<file path="src/rtl/fwd_source_pipe_if.sv">
// Bundles the decode-side inputs and EXE/MEM/WB forwarding outputs of fwd_source_pipe.
// master: the environment (decode, ALU, data memory, hazard logic); slave: the pipe.
interface fwd_source_pipe_if;
   logic        de_valid;
   logic        de_wen;
   logic [4:0]  de_dest;
   logic        de_memread;
   logic        stall;
   logic        flush;
   logic [31:0] exe_alu_result;
   logic [31:0] mem_load_data;

   logic        exe_wen;
   logic        exe_memread;
   logic [4:0]  exe_regsrc;
   logic [31:0] exe_wdata;
   logic        mem_wen;
   logic [4:0]  mem_regsrc;
   logic [31:0] mem_wdata;
   logic        wb_wen;
   logic [4:0]  wb_dest;
   logic [31:0] wb_wdata;

   modport master (
      output de_valid, de_wen, de_dest, de_memread, stall, flush, exe_alu_result,
             mem_load_data,
      input  exe_wen, exe_memread, exe_regsrc, exe_wdata, mem_wen, mem_regsrc, mem_wdata,
             wb_wen, wb_dest, wb_wdata
   );

   modport slave (
      input  de_valid, de_wen, de_dest, de_memread, stall, flush, exe_alu_result,
             mem_load_data,
      output exe_wen, exe_memread, exe_regsrc, exe_wdata, mem_wen, mem_regsrc, mem_wdata,
             wb_wen, wb_dest, wb_wdata
   );
endinterface

</file>
<file path="src/rtl/fwd_source_pipe.sv">
// EXE/MEM/WB destination-tag pipeline that publishes forwarding sources and the
// register-file write port. Optional stall-cycle counter enabled by FWD_PERF_CNT_EN.
module fwd_source_pipe (
   input  logic               clk,
   input  logic               rst,
   fwd_source_pipe_if.slave   pipe
`ifdef FWD_PERF_CNT_EN
   ,
   output logic [31:0]        stall_cnt
`endif
);

   logic        exe_wen_q, exe_wen_d;
   logic [4:0]  exe_dest_q, exe_dest_d;
   logic        exe_memread_q, exe_memread_d;

   logic        mem_wen_q;
   logic [4:0]  mem_dest_q;
   logic        mem_memread_q;
   logic [31:0] mem_alu_q;

   logic        wb_wen_q;
   logic [4:0]  wb_dest_q;
   logic [31:0] wb_wdata_q;

   logic [31:0] mem_wdata;
   logic        take;

   // EXE next state: a bubble unless a valid, unstalled, unflushed instruction enters.
   always_comb begin
      take          = pipe.de_valid & ~pipe.stall & ~pipe.flush;
      exe_wen_d     = 1'b0;
      exe_dest_d    = 5'd0;
      exe_memread_d = 1'b0;
      if (take) begin
         exe_wen_d     = pipe.de_wen & (pipe.de_dest != 5'd0);
         exe_dest_d    = pipe.de_dest;
         exe_memread_d = pipe.de_memread;
      end
   end

   // Loads in MEM forward the memory read data; everything else forwards the ALU result.
   always_comb begin
      mem_wdata = mem_memread_q ? pipe.mem_load_data : mem_alu_q;
   end

   // Tag pipeline: EXE takes decode (or a bubble), MEM and WB advance every cycle.
   always_ff @(posedge clk) begin
      if (rst) begin
         exe_wen_q     <= 1'b0;
         exe_dest_q    <= 5'd0;
         exe_memread_q <= 1'b0;
         mem_wen_q     <= 1'b0;
         mem_dest_q    <= 5'd0;
         mem_memread_q <= 1'b0;
         mem_alu_q     <= 32'd0;
         wb_wen_q      <= 1'b0;
         wb_dest_q     <= 5'd0;
         wb_wdata_q    <= 32'd0;
      end else begin
         exe_wen_q     <= exe_wen_d;
         exe_dest_q    <= exe_dest_d;
         exe_memread_q <= exe_memread_d;
         mem_wen_q     <= exe_wen_q;
         mem_dest_q    <= exe_dest_q;
         mem_memread_q <= exe_memread_q;
         mem_alu_q     <= pipe.exe_alu_result;
         wb_wen_q      <= mem_wen_q;
         wb_dest_q     <= mem_dest_q;
         wb_wdata_q    <= mem_wdata;
      end
   end

   // Output drive; wen is re-qualified with dest so r0 is never published.
   always_comb begin
      pipe.exe_wen     = exe_wen_q & (exe_dest_q != 5'd0);
      pipe.exe_memread = exe_memread_q;
      pipe.exe_regsrc  = exe_dest_q;
      pipe.exe_wdata   = pipe.exe_alu_result;
      pipe.mem_wen     = mem_wen_q & (mem_dest_q != 5'd0);
      pipe.mem_regsrc  = mem_dest_q;
      pipe.mem_wdata   = mem_wdata;
      pipe.wb_wen      = wb_wen_q & (wb_dest_q != 5'd0);
      pipe.wb_dest     = wb_dest_q;
      pipe.wb_wdata    = wb_wdata_q;
   end

`ifdef FWD_PERF_CNT_EN
   logic [31:0] stall_cnt_q, stall_cnt_d;

   // One count per stalled edge, wrapping naturally at 2^32.
   always_comb begin
      stall_cnt_d = stall_cnt_q;
      if (pipe.stall) begin
         stall_cnt_d = stall_cnt_q + 32'd1;
      end
   end

   // Counter register.
   always_ff @(posedge clk) begin
      if (rst) begin
         stall_cnt_q <= 32'd0;
      end else begin
         stall_cnt_q <= stall_cnt_d;
      end
   end

   assign stall_cnt = stall_cnt_q;
`endif

endmodule

</file>
<file path="src/flat_wrapper.sv">
// flat-port wrapper written by rule: the top's interface ports become plain ports
module fwd_source_pipe_flat 
  (clk, rst, pipe_de_valid, pipe_de_wen, pipe_de_dest, pipe_de_memread, pipe_stall, pipe_flush, pipe_exe_alu_result, pipe_mem_load_data, pipe_exe_wen, pipe_exe_memread, pipe_exe_regsrc, pipe_exe_wdata, pipe_mem_wen, pipe_mem_regsrc, pipe_mem_wdata, pipe_wb_wen, pipe_wb_dest, pipe_wb_wdata);
  fwd_source_pipe_if pipe_i ();
  input  logic clk;
  input  logic rst;
  input wire logic [$bits(pipe_i.de_valid)-1:0] pipe_de_valid;
  input wire logic [$bits(pipe_i.de_wen)-1:0] pipe_de_wen;
  input wire logic [$bits(pipe_i.de_dest)-1:0] pipe_de_dest;
  input wire logic [$bits(pipe_i.de_memread)-1:0] pipe_de_memread;
  input wire logic [$bits(pipe_i.stall)-1:0] pipe_stall;
  input wire logic [$bits(pipe_i.flush)-1:0] pipe_flush;
  input wire logic [$bits(pipe_i.exe_alu_result)-1:0] pipe_exe_alu_result;
  input wire logic [$bits(pipe_i.mem_load_data)-1:0] pipe_mem_load_data;
  output wire logic [$bits(pipe_i.exe_wen)-1:0] pipe_exe_wen;
  output wire logic [$bits(pipe_i.exe_memread)-1:0] pipe_exe_memread;
  output wire logic [$bits(pipe_i.exe_regsrc)-1:0] pipe_exe_regsrc;
  output wire logic [$bits(pipe_i.exe_wdata)-1:0] pipe_exe_wdata;
  output wire logic [$bits(pipe_i.mem_wen)-1:0] pipe_mem_wen;
  output wire logic [$bits(pipe_i.mem_regsrc)-1:0] pipe_mem_regsrc;
  output wire logic [$bits(pipe_i.mem_wdata)-1:0] pipe_mem_wdata;
  output wire logic [$bits(pipe_i.wb_wen)-1:0] pipe_wb_wen;
  output wire logic [$bits(pipe_i.wb_dest)-1:0] pipe_wb_dest;
  output wire logic [$bits(pipe_i.wb_wdata)-1:0] pipe_wb_wdata;
  assign pipe_i.de_valid = pipe_de_valid;
  assign pipe_i.de_wen = pipe_de_wen;
  assign pipe_i.de_dest = pipe_de_dest;
  assign pipe_i.de_memread = pipe_de_memread;
  assign pipe_i.stall = pipe_stall;
  assign pipe_i.flush = pipe_flush;
  assign pipe_i.exe_alu_result = pipe_exe_alu_result;
  assign pipe_i.mem_load_data = pipe_mem_load_data;
  assign pipe_exe_wen = pipe_i.exe_wen;
  assign pipe_exe_memread = pipe_i.exe_memread;
  assign pipe_exe_regsrc = pipe_i.exe_regsrc;
  assign pipe_exe_wdata = pipe_i.exe_wdata;
  assign pipe_mem_wen = pipe_i.mem_wen;
  assign pipe_mem_regsrc = pipe_i.mem_regsrc;
  assign pipe_mem_wdata = pipe_i.mem_wdata;
  assign pipe_wb_wen = pipe_i.wb_wen;
  assign pipe_wb_dest = pipe_i.wb_dest;
  assign pipe_wb_wdata = pipe_i.wb_wdata;
  fwd_source_pipe u_core (.clk(clk), .rst(rst), .pipe(pipe_i));
endmodule
</file>
<file path="config.mk">
export PLATFORM = asap7
export DESIGN_NAME = fwd_source_pipe_flat
export DESIGN_NICKNAME = d
export VERILOG_FILES = /design/src/rtl/fwd_source_pipe_if.sv /design/src/rtl/fwd_source_pipe.sv /design/src/flat_wrapper.sv
export SDC_FILE = /design/constraint.sdc
export NUM_CORES = 1
export LEC_CHECK = 0
export ABC_AREA = 1
export BUFFER_PORTS_ARGS = -buffer_cell BUFx2_ASAP7_75t_R
export CORE_ASPECT_RATIO = 0.8
export CORE_MARGIN = 0.5
export CORE_UTILIZATION = 38
export CORNER = BC
export DETAILED_ROUTE_END_ITERATION = 12
export PLACE_DENSITY = 0.77
export SLEW_MARGIN = 15
export SYNTH_ARGS = -nofsm -noshare
export SYNTH_HDL_FRONTEND = slang
export SYNTH_SLANG_ARGS = --single-unit
</file>
<file path="constraint.sdc">
# times in ps, capacitances in fF
create_clock -name clk -period 120 [get_ports clk]
set_input_delay 6 -clock clk [delete_from_list [all_inputs] [get_ports clk]]
set_output_delay 6 -clock clk [all_outputs]
set_load 0.5 [all_outputs]
</file>
Yosys cells after proc, flatten, opt, wreduce, memory -nomap -nowiden
Cells that the tools add are included.

Muxes and demuxes: 1. Bitwise logic cells: 9. Reduce and logical (&&, ||, !) cells: 5.

Operator list (number): 32-bit 2-to-1 mux (1); 5-bit nonzero test (4); 1-bit AND (6); 1-bit inverter (3); 2-bit OR reduction (1).

Output and inout bits: 115. Input port bits: 76. Register bits: 84. Word-level logic and storage cells: 25.

Longest topological paths before layout
Gate-level depths: netlist of the first run.

Depth in word-level cells: 5. Mapped depth: 5.

Least setup slack after synthesis of the first run
Ideal clock, no wire load.

Kind: reg-to-reg. Start point: reg u_core.mem_memread_q. End point: reg u_core.wb_wdata_q[16], in the netlist u_core.pipe.wb_wdata[16]. Data arrival time: 113.0 ps. Clock period less this slack: 127.9 ps. Library setup time: 14.9 ps. Slack: -7.9 ps. Buffers on the path: 2. Cell stages (with the launch flop): 6. Data required time: 105.1 ps. Path through: DFFHQNx1 -> BUFx12f -> BUFx12f -> NOR2x2 -> AOI21x1 -> AND2x4.

Longest elaborated chain between the ends: 1.

Ends and longest elaborated chain: from (decl) (RTL line fwd_source_pipe.sv:19) `logic mem_memread_q;`; from (signal assigned) (RTL line fwd_source_pipe.sv:66) `mem_memread_q <= exe_memread_q;`; 32-bit 2-to-1 mux (RTL line fwd_source_pipe.sv:44) `mem_wdata = mem_memread_q ? pipe.mem_load_data : mem_alu_q;`; via pipe_mem_wdata[16] (RTL line flat_wrapper.sv:21) `output wire logic [$bits(pipe_i.mem_wdata)-1:0] pipe_mem_wdata;`; to (signal assigned) (RTL line fwd_source_pipe.sv:70) `wb_wdata_q <= mem_wdata;`; to (decl) (RTL line fwd_source_pipe.sv:24) `logic [31:0] wb_wdata_q;`.

The timed path passes the listed nets, and every way through them passes these cells. A chain may end at the register's enable or synchronous reset.

Worst setup path in the final report of the first run
Start point: reg u_core.mem_memread_q. End point: out pipe_mem_wdata[25].

Longest elaborated chain between the ends: 1.

Ends and longest elaborated chain (RTL line): 32-bit 2-to-1 mux (fwd_source_pipe.sv:44); to (decl) (flat_wrapper.sv:21).

No other way between the ends.

==> summary.txt, run 1 <==
CTS
  • Htree depth: 3
  • Worst-path clk slew: roughly 20 ps
  • Worst-Skew Late Latency: around 48 ps
  • Clock Path Buffers: 2
  • Clock sink total: 84
  • Clock root buffer: BUFx4
  • CTS tree: built
  • Num CTS Buffers: 9

Worst setup path
  • Data required time of the critical path: around 110 ps
  • Setup crit end kind: primary output
  • CP Class: reg2out
  • CP Launch Type: flip-flop
  • Critical Path AT: approximately 180 ps
  • Crit path max fanout: 8

STA
  • Crit share post-route: 1.52
  • Final TNS setup: -2678 ps
  • Worst Tran Pin Value: between 50 and 60 ps
  • Hold Vio Cnt, Final: 0
  • Final Max Slew Viols: 0
  • Max Fclk: roughly 5500 MHz
  • Slew margin rel.: 0.824
  • Final WS setup: -62.7 ps
  • Clock skew: 2.54 ps
  • Unrepaired setup endpoints after global routing: true
  • Setup violations, final: 76
  • Fin crit period: 183 ps

Routing
  • Final ANT Viol Nets: 0
  • Wire length per cell: 1.46 µm
  • DR WL M4: approximately 110 µm
  • M3 Wirelength: 637 µm
  • Initial DRT Pass Iterations: 4
  • Via density: 5.13
  • Wirelength, routed: 1170 µm
  • Drt initial violations: 20
  • DRC viols: 0
  • Via count: between 4k and 5k
  • Wl on M2: between 300 and 400 µm

Logic synthesis
  • Syn Nets: 422
  • Yosys Warn Count: 1
  • Synth cell types: 16
  • #FFs+latches synth: 84
  • Post-Syn Area: 49.4 µm²
  • Post-synthesis sequential area ratio: 0.496
  • Synth Area per Inst: 0.143 µm²
  • Mapped Cells: 346

Cells and area
  • Most common cell after layout, fill and taps aside: BUFx2
  • Number of fill cells in the layout: about 530
  • Area Overhead vs Synth: 69.2%
  • Register area: between 20 and 25 µm²
  • Diodes inserted: 0
  • Footprint of the multi-input gates: 18.9 µm²
  • Layout net count: 798
  • Commonest cells after routing, fill and taps aside: BUFx2 (307), BUFx3 (88), DFFHQNx1 (83)
  • Post-Route Utilization: 0.659
  • Share of cells above drive strength 1: 0.740

Outcome
  • Failing checks: negative setup slack
  • Status: complete, but fails checks

Floorplanning
  • Core area: 127 µm²
  • Std-Cell Rows: 37
  • Initial Util: 0.390
  • Die Footprint: 154 µm²
  • Die X: 13.7 µm
  • Ports: 191
  • Die height: 11.2 µm

Placement
  • Placer Congestion: 0.551
  • Place WS: -20.5 ps
  • Input/output buffers: 190
  • Post-DP HPWL: 702 µm

Global routing
  • Pin count of the biggest net entering global routing: 34
  • Global-route wire length before repair: 1770 µm
  • Total global routing overflow: 0
  • Vias in the first global route: 4188
  • Gr usage total: 0.0911

Power and ir drop
  • Worst vdd ir: about 11 mV
  • Power density over the cells: between 20000 and 30000 mW/mm²
  • Lkg Pwr: between 50 and 60 nW

Run
  • Max-Cap Viols: 0

Worst hold path
  • Hold Crit Class: in2reg
per-stage QoR:
stage,hold slack (ps),power (mW),instance area (µm²),cells
3_3_place_gp,18.2,1.42,63.3,580
3_5_place_dp,18.4,1.42,63.3,580
6_report,0.747,2.35,83.6,801
4_1_cts,-16.7,2.31,79.2,752
5_1_grt,-0.0111,2.41,83.6,801
2_1_floorplan,6.01,1.29,49.7,346
where the power goes:
part	internal, mW	total, mW	switching, mW
logic	0.288	0.446	0.158
registers	1.09	1.10	0.0183
clock network	0.447	0.800	0.353
total	1.82	2.35	0.529
cell usage after synthesis:
cell      count  area, µm²
AND3x1        9      0.787
AND2x4       25       3.65
BUFx6f        3      0.437
NOR2x1       28       2.45
AOI21x1      35       4.08
INVx2         1     0.0583
AND2x2       42       3.67
NAND3x1       1      0.160
NAND2x1       1     0.0875
BUFx12f       4       1.05
OR2x2         1     0.0875
DFFHQNx1     84       24.5
INVx1        50       2.19
BUFx2        36       2.62
NOR2x2       22       3.21
BUFx3         4      0.350
routing by layer:
layer / part of all wire / global-route usage
M7: 0 / 0
M4: 0.097 / 0.0502
M3: 0.54 / 0.211
M2: 0.29 / 0.144
M5: 0.063 / 0.0369
M6: 0 / 0
registers in the layout (all words and copies together), names as in the netlist, 5 cells and up:
signal	count
u_core.mem_alu_q	32
u_core.pipe.exe_regsrc	5
u_core.pipe.mem_regsrc	5
u_core.pipe.wb_dest	5
u_core.pipe.wb_wdata	32
final timing paths:
kind	startpoint	to	slack, ps	depth (start not counted)
max	u_core.mem_memread_q	pipe_mem_wdata[25]	-63	5
min	rst	u_core.pipe.wb_dest[4]	0.7	4
max reg2reg	u_core.mem_memread_q	u_core.pipe.wb_wdata[25]	-29	6
min reg2reg	u_core.exe_wen_q	u_core.mem_wen_q	35	1
logic make-up after synthesis:
| family | count (synthesis) | share of synthesized area |
|---|---|---|
| buffers and inverters | 98 | 0.136 |
| DFF | 84 | 0.496 |
| and+or+nand+nor | 129 | 0.286 |
| AOI/OAI and AO/OA | 35 | 0.0827 |
worst max-delay path: stages (launching register included):
cell,delay (ps)
DFFHQNx3,55
BUFx12f,19
BUFx12f,19
NOR2x2,7
AOI21x1,9
BUFx3,15
timing repair:
item                                    in CTS  in global routing
pin swaps                                    5                  3
gates cloned                                 1                  0
endpoints found under the setup margin      78                 82
hold buffers                               127                 35
resized for setup                           65                 20
hold endpoints to repair                    84                 42
setup buffers                               28                 19
layout make-up:
cell class                      count  area share
Clock buffer                       15      0.0249
Clock inverter                      1    0.000872
Inverter                           51      0.0283
Multi-Input combinational cell    164       0.226
Sequential cell                    84       0.293
Tap cell                           74      0.0258
Timing Repair Buffer              412       0.401
Note: power is estimated with default switching activity, not from simulation.
==> run 2, diff against run 1 <==
--- a/config.mk
+++ b/config.mk
@@ -8,7 +8,7 @@
 export ABC_AREA = 1
 export BUFFER_PORTS_ARGS = -buffer_cell BUFx2_ASAP7_75t_R
 export CORE_ASPECT_RATIO = 0.8
-export CORE_MARGIN = 0.5
+export CORE_MARGIN = 1
 export CORE_UTILIZATION = 38
 export CORNER = BC
 export DETAILED_ROUTE_END_ITERATION = 12
==> summary.txt, run 2 (synthesized netlist as in run 1, its figures left out) <==
Outcome
  • Status: complete, but fails checks
  • Failing checks: negative setup slack

Routing
  • Wire length per cell: 1.52 µm (+4.4%)
  • Via density: 5.11 (-0.46%)
  • Wirelength, routed: 1230 µm (+5.6%)
  • Final ANT Viol Nets: 0 (unchanged)
  • Initial DRT Pass Iterations: 3 (-1)
  • Via count: 4137 (+0.66%)
  • DRC viols: 0 (unchanged)
  • Drt initial violations: 41 (+110%)

Floorplanning
  • Die height: 12.2 µm (+8.9%)
  • Initial Util: 0.390 (unchanged)
  • Core area: 127 µm² (unchanged)
  • Ports: 191 (unchanged)
  • Die Footprint: 180 µm² (+17%)
  • Die X: 14.7 µm (+7.3%)
  • Std-Cell Rows: 37 (unchanged)

STA
  • Worst Tran Pin Value: 53.7 ps (-2.56 ps)
  • Slew margin rel.: 0.832 (+0.00801)
  • Crit share post-route: 1.53 (+0.00928)
  • Max Fclk: 5440 MHz (-0.61%)
  • Hold Vio Cnt, Final: 0 (unchanged)
  • Clock skew: 2.95 ps (+0.408 ps)
  • Final Max Slew Viols: 0 (unchanged)
  • Setup violations, final: 78 (+2.6%)
  • Fin crit period: 184 ps (+1.11 ps)
  • Final WS setup: -63.8 ps (-1.11 ps)
  • Unrepaired setup endpoints after global routing: true
  • Final TNS setup: -2689 ps (-10.6 ps)

Global routing
  • Global-route wire length before repair: 1810 µm (+1.9%)
  • Total global routing overflow: 0 (unchanged)
  • Pin count of the biggest net entering global routing: 34 (unchanged)
  • Gr usage total: 0.0792 (-0.0118)
  • Vias in the first global route: 4211 (+0.55%)

Worst setup path
  • Crit-path max cell delay: 53 ps (-2 ps)
  • Crit path max fanout: 7 (-1)
  • Worst reg2reg path depth: 7 (+1)
  • Reg-to-Reg Start: u_core.mem_memread_q
  • Data required time of the critical path: 114 ps (about the same)
  • CP Class: reg2out
  • CP Launch Type: flip-flop
  • Reg2reg end: u_core.pipe.wb_wdata[25]
  • Reg2Reg Setup Slack: -39 ps (-10 ps)
  • Setup crit end kind: primary output
  • Most frequent CP cell: BUFx6f
  • Worst path cell trace: BUFx6f, BUFx6f, NOR2x1, AOI21x1, BUFx2
  • Slowest cell on crit path: DFFHQNx3
  • Critical Path AT: 178 ps (about the same)

CTS
  • Clock sink total: 84 (unchanged)
  • Clock root buffer: BUFx4
  • Worst-path clk slew: 20 ps (about the same)
  • Clock Path Buffers: 2 (unchanged)
  • Htree depth: 3 (unchanged)
  • Num CTS Buffers: 9 (unchanged)
  • CTS tree: built
  • Worst-Skew Late Latency: 48 ps (about the same)

Power and ir drop
  • Lkg Pwr: 59.2 nW (about the same)
  • Power density over the cells: 28700 mW/mm² (+1.9%)
  • Combinational Power Share: 0.187 (-0.003)
  • Worst vdd ir: 7.99 mV (-30%)
  • Switching Share: 0.229 (+0.00356)
  • Final Power: 2.41 mW (+2.5%)
  • Clock power frac: 0.356 (+0.016)
  • P_sw: 0.551 mW (+4.1%)
  • Internal power: 1.86 mW (+2.0%)
  • Sequential share of power: 0.458 (-0.012)

Cells and area
  • Most common cell after layout, fill and taps aside: BUFx2
  • Diodes inserted: 0 (unchanged)
  • Area Overhead vs Synth: 70.2%
  • Share of cells above drive strength 1: 0.743 (+0.00318)
  • Layout net count: 807 (+1.1%)
  • Commonest cells after routing, fill and taps aside: BUFx2 (319), BUFx3 (89), DFFHQNx1 (83)
  • Post-Route Utilization: 0.663 (+0.00357)
  • Final Cell Area: 84.0 µm² (+0.54%)

Run
  • Max-Cap Viols: 0 (unchanged)

Placement
  • Placed instance area: 63.3 µm² (unchanged)
  • Placer Congestion: 0.553 (+0.31%)
  • Post-DP HPWL: 792 µm (+13%)
  • Input/output buffers: 190 (unchanged)

Worst hold path
  • Hold_sp: pipe_de_dest[1]
  • Hold Crit Class: in2reg
  • WHS Path Cells: 5 (+1)
  • Hold-critical path endpoint: u_core.pipe.exe_regsrc[1]
## run 2: worst max path at each step
stage                          from                       end  cells after the start  slack [ps]
2_1_floorplan  u_core.mem_memread_q  u_core.pipe.wb_wdata[16]                      5          -6
3_3_place_gp   u_core.mem_memread_q   u_core.pipe.wb_wdata[1]                      5         -16
3_5_place_dp   u_core.mem_memread_q   u_core.pipe.wb_wdata[4]                      5         -18
4_1_cts        u_core.mem_memread_q         pipe_mem_wdata[4]                      5         -62
5_1_grt        u_core.mem_memread_q        pipe_mem_wdata[29]                      5         -71
6_report       u_core.mem_memread_q        pipe_mem_wdata[29]                      5         -64
## run 2: critical path: cells and delay by family (launching register included)
kind                   cells  cell delay (ps)
buffers and inverters      3               55
AOI/OAI and AO/OA          1                8
and+or+nand+nor            1               10
DFF                        1               53
## run 2: repair_timing
action / 4_1_cts / 5_1_grt
pin swaps: 2 / 3
setup endpoints to repair: 77 / 83
gates resized for setup: 57 / 15
hold buffers: 127 / 46
endpoints found under the hold margin: 84 / 45
setup buffers: 36 / 10
## run 2: area by class of cell
type | count | area, µm²
timing repair buffer | 421 | 33.9
tap | 74 | 2.16
clock inverter | 3 | 0.248
multi-input combinational | 164 | 18.6
clock buffer | 13 | 2.10
sequential | 84 | 24.5
fill | 530 | 42.7
inverter | 51 | 2.41
## run 2: per-stage QoR
stage	hold WS (ps)	worst slack, ps	instances
finish	3.95	-63.8	810
global route	0.930	-71.4	810
CTS	-17.1	-61.7	757
detailed placement	18.4	-17.9	578
global placement	18.2	-15.9	578
floorplan	6.01	-5.83	346
## run 2: power by group through the flow
stage	Sequential, mW	Clock (mW)	Combinational (mW)
after CTS	1.10	0.865	0.402
after detailed placement	1.14	0	0.285
after floorplan	1.14	0	0.152
after global routing	1.10	0.899	0.469
final	1.10	0.856	0.450
after global placement	1.14	0	0.283
## run 2: routing by layer
layer / vias up / GRT usage / part of all wire / wire, µm
M7: - / 0 / 0 / 0
M6: 0 / 0 / 0 / 0
M5: 0 / 0.0319 / 0.067 / 83
M4: 110 / 0.0569 / 0.13 / 164
M3: 271 / 0.173 / 0.51 / 629
M2: 1998 / 0.125 / 0.29 / 356
M1: 1758 / - / - / -
==> run 3, diff against run 2 <==
--- a/config.mk
+++ b/config.mk
@@ -11,6 +11,7 @@
 export CORE_MARGIN = 1
 export CORE_UTILIZATION = 38
 export CORNER = BC
+export CTS_BUF_LIST = BUFx4_ASAP7_75t_R BUFx8_ASAP7_75t_R BUFx16f_ASAP7_75t_R
 export DETAILED_ROUTE_END_ITERATION = 12
 export PLACE_DENSITY = 0.77
 export SLEW_MARGIN = 15
==> summary.txt, run 3 (synthesized netlist as in run 1, its figures left out) <==
Worst setup path
  • Worst path buffer plus inverter count: 3 (unchanged)
  • Crit path max fanout: 8 (+1)
  • Data required time of the critical path: 114 ps (about the same)
  • Slowest cell on crit path: DFFHQNx3
  • Worst path cell trace: BUFx6f, BUFx12f, NOR2x2, AOI21x1, BUFx3
  • Setup crit end kind: primary output
  • Crit-path max cell delay: 53 ps (about the same)
  • Worst reg2reg path depth: 7 (unchanged)
  • Reg2Reg Setup Slack: -38 ps (about the same)
  • Reg-to-Reg Start: u_core.mem_memread_q
  • Reg2reg end: u_core.pipe.wb_wdata[25]
  • Critical Path AT: 176 ps (about the same)
  • CP Launch Type: flip-flop
  • Cell family with most CP delay: buffers and inverters
  • CP Class: reg2out

Placement
  • Post-DP HPWL: 792 µm (unchanged)
  • Total placed cells including tap cells: 578 (unchanged)
  • Input/output buffers: 190 (unchanged)
  • Placer Congestion: 0.553 (unchanged)

Power and ir drop
  • Sequential share of power: 0.481 (+0.023)
  • P_sw: 0.552 mW (+0.15%)
  • Power density over the cells: 27400 mW/mm² (-4.3%)
  • Final Power: 2.29 mW (-4.8%)
  • Clock power frac: 0.323 (-0.033)
  • Worst vdd ir: 9.14 mV (+14%)
  • Switching Share: 0.241 (+0.0118)
  • Internal power: 1.74 mW (-6.2%)
  • Combinational Power Share: 0.196 (+0.009)
  • Lkg Pwr: 58.6 nW (-1.1%)

STA
  • Final WS setup: -62.4 ps (+1.42 ps)
  • Max Fclk: 5480 MHz (+0.78%)
  • Fin crit period: 182 ps (-1.42 ps)
  • Clock skew: 3.19 ps (+0.237 ps)
  • Setup violations, final: 78 (unchanged)
  • Unrepaired setup endpoints after global routing: true
  • Worst Tran Pin Value: 55.9 ps (+2.18 ps)
  • Final Max Slew Viols: 0 (unchanged)
  • Slew margin rel.: 0.825 (-0.00682)
  • Crit share post-route: 1.52 (-0.0118)
  • Hold Vio Cnt, Final: 0 (unchanged)

Outcome
  • Status: complete, but fails checks
  • Failing checks: negative setup slack

Floorplanning
  • Die X: 14.7 µm (unchanged)
  • Core area: 127 µm² (unchanged)
  • Ports: 191 (unchanged)
  • Die Footprint: 180 µm² (unchanged)
  • Die height: 12.2 µm (unchanged)
  • Initial Util: 0.390 (unchanged)
  • Std-Cell Rows: 37 (unchanged)

CTS
  • Clock sink total: 84 (unchanged)
  • Worst-Skew Late Latency: 48 ps (about the same)
  • Num CTS Buffers: 9 (unchanged)
  • Clock root buffer: BUFx4
  • Htree depth: 3 (unchanged)
  • CTS tree: built
  • Clock Path Buffers: 2 (unchanged)
  • Worst-path clk slew: 20 ps (about the same)

Global routing
  • M3 Use GR: 0.175 (+0.00171)
  • Global-route wire length before repair: 1820 µm (+0.83%)
  • Gr busiest metal: M3
  • Global routing usage on M4: 0.0567 (-0.000223)
  • Total global routing overflow: 0 (unchanged)
  • Gr usage total: 0.0798 (+0.000586)
  • Pin count of the biggest net entering global routing: 34 (unchanged)
  • Vias in the first global route: 4229 (+0.43%)
  • M2 usage: 0.127 (+0.00162)

Cells and area
  • Non-Filler Instances: 810 (unchanged)
  • Area Overhead vs Synth: 69.2%
  • Commonest cells after routing, fill and taps aside: BUFx2 (317), BUFx3 (89), DFFHQNx1 (83)
  • Share of cells above drive strength 1: 0.743 (unchanged)
  • Layout net count: 807 (unchanged)
  • Diodes inserted: 0 (unchanged)
  • Number of fill cells in the layout: 530 (unchanged)
  • Most common cell after layout, fill and taps aside: BUFx2

Routing
  • Wirelength, routed: 1220 µm (-0.97%)
  • Via count: 4141 (+0.097%)
  • Final ANT Viol Nets: 0 (unchanged)
  • DRC viols: 0 (unchanged)
  • Wire length per cell: 1.51 µm (-0.97%)
  • Drt initial violations: 37 (-9.8%)
  • DR WL M4: 163 µm (-0.61%)
  • Initial DRT Pass Iterations: 2 (-1)
  • M3 Wirelength: 615 µm (-2.2%)
  • Via density: 5.11 (about the same)
  • Wl on M2: 356 µm (unchanged)

Run
  • Max-Cap Viols: 0 (unchanged)

Worst hold path
  • Hold_sp: pipe_exe_alu_result[14]
  • Hold-critical path endpoint: u_core.mem_alu_q[14]
  • WHS Path Cells: 5 (unchanged)
  • Hold Crit Class: in2reg
==> run 3: changes by cell type in the layout (fill, tap and decap cells not counted) <==
cell and change:
BUFx16f +2, BUFx2 -2, BUFx24 -2, BUFx12 -1, BUFx12f -1, BUFx4 +1
BUFx4f +1, BUFx6f +1, INVx2 +1
==> run 3: how the worst max path moves through the flow <==
stage / start / to / slack [ps] / cells past startpoint
floorplan: u_core.mem_memread_q / u_core.pipe.wb_wdata[16] / -6 / 5
global placement: u_core.mem_memread_q / u_core.pipe.wb_wdata[1] / -16 / 5
detailed placement: u_core.mem_memread_q / u_core.pipe.wb_wdata[4] / -18 / 5
CTS: u_core.mem_memread_q / pipe_mem_wdata[4] / -62 / 5
global route: u_core.mem_memread_q / pipe_mem_wdata[19] / -70 / 5
finish: u_core.mem_memread_q / pipe_mem_wdata[7] / -62 / 5
==> run 3: power groups by stage <==
stage | Clock [mW] | Sequential [mW] | Combinational, mW
4_1_cts | 0.748 | 1.10 | 0.402
5_1_grt | 0.781 | 1.10 | 0.469
3_5_place_dp | 0 | 1.14 | 0.285
6_report | 0.741 | 1.10 | 0.450
3_3_place_gp | 0 | 1.14 | 0.283
2_1_floorplan | 0 | 1.14 | 0.152
==> run 3: timing repair <==
item                                    in CTS  in global routing
endpoints found under the setup margin      77                 83
setup buffers                               36                 11
resized for setup                           57                 15
pin swaps                                    2                  3
hold buffers                               127                 45
hold endpoints to repair                    84                 44
==> run 3: per-stage QoR <==
stage / util / setup WS [ps] / hold slack, ps / TNS [ps] / instance area, µm²
finish: 0.659 / -62.4 / 4.08 / -2663 / 83.6
global route: 0.659 / -70.3 / 1.15 / -3129 / 83.6
CTS: 0.624 / -61.7 / -17.2 / -2569 / 79.1
detailed placement: 0.499 / -17.9 / 18.4 / -663 / 63.3
global placement: 0.499 / -15.9 / 18.2 / -617 / 63.3
floorplan: - / -5.83 / 6.01 / -153 / 49.7
==> run 3: worst reg2reg max path: stages (launching register included) <==
cell	delay, ps
DFFHQNx3	51
BUFx6f	20
BUFx12f	20
NOR2x2	8
AOI21x1	12
BUFx3	15
BUFx3	12
AND2x4	13
==> run 3: cell type report <==
class	instances	area, µm²	share of cell area
Clock inverter	4	0.306	0.00366
Sequential cell	84	24.5	0.293
Inverter	51	2.41	0.0288
Tap cell	74	2.16	0.0258
Multi-Input combinational cell	164	18.6	0.223
Clock buffer	12	1.66	0.0199
Timing Repair Buffer	421	33.9	0.405
==> run 3: routing by layer <==
metal | vias up | share of wire
M7 | - | 0
M6 | 0 | 0
M5 | 0 | 0.071
M4 | 113 | 0.13
M3 | 265 | 0.50
M2 | 2005 | 0.29
M1 | 1758 | -
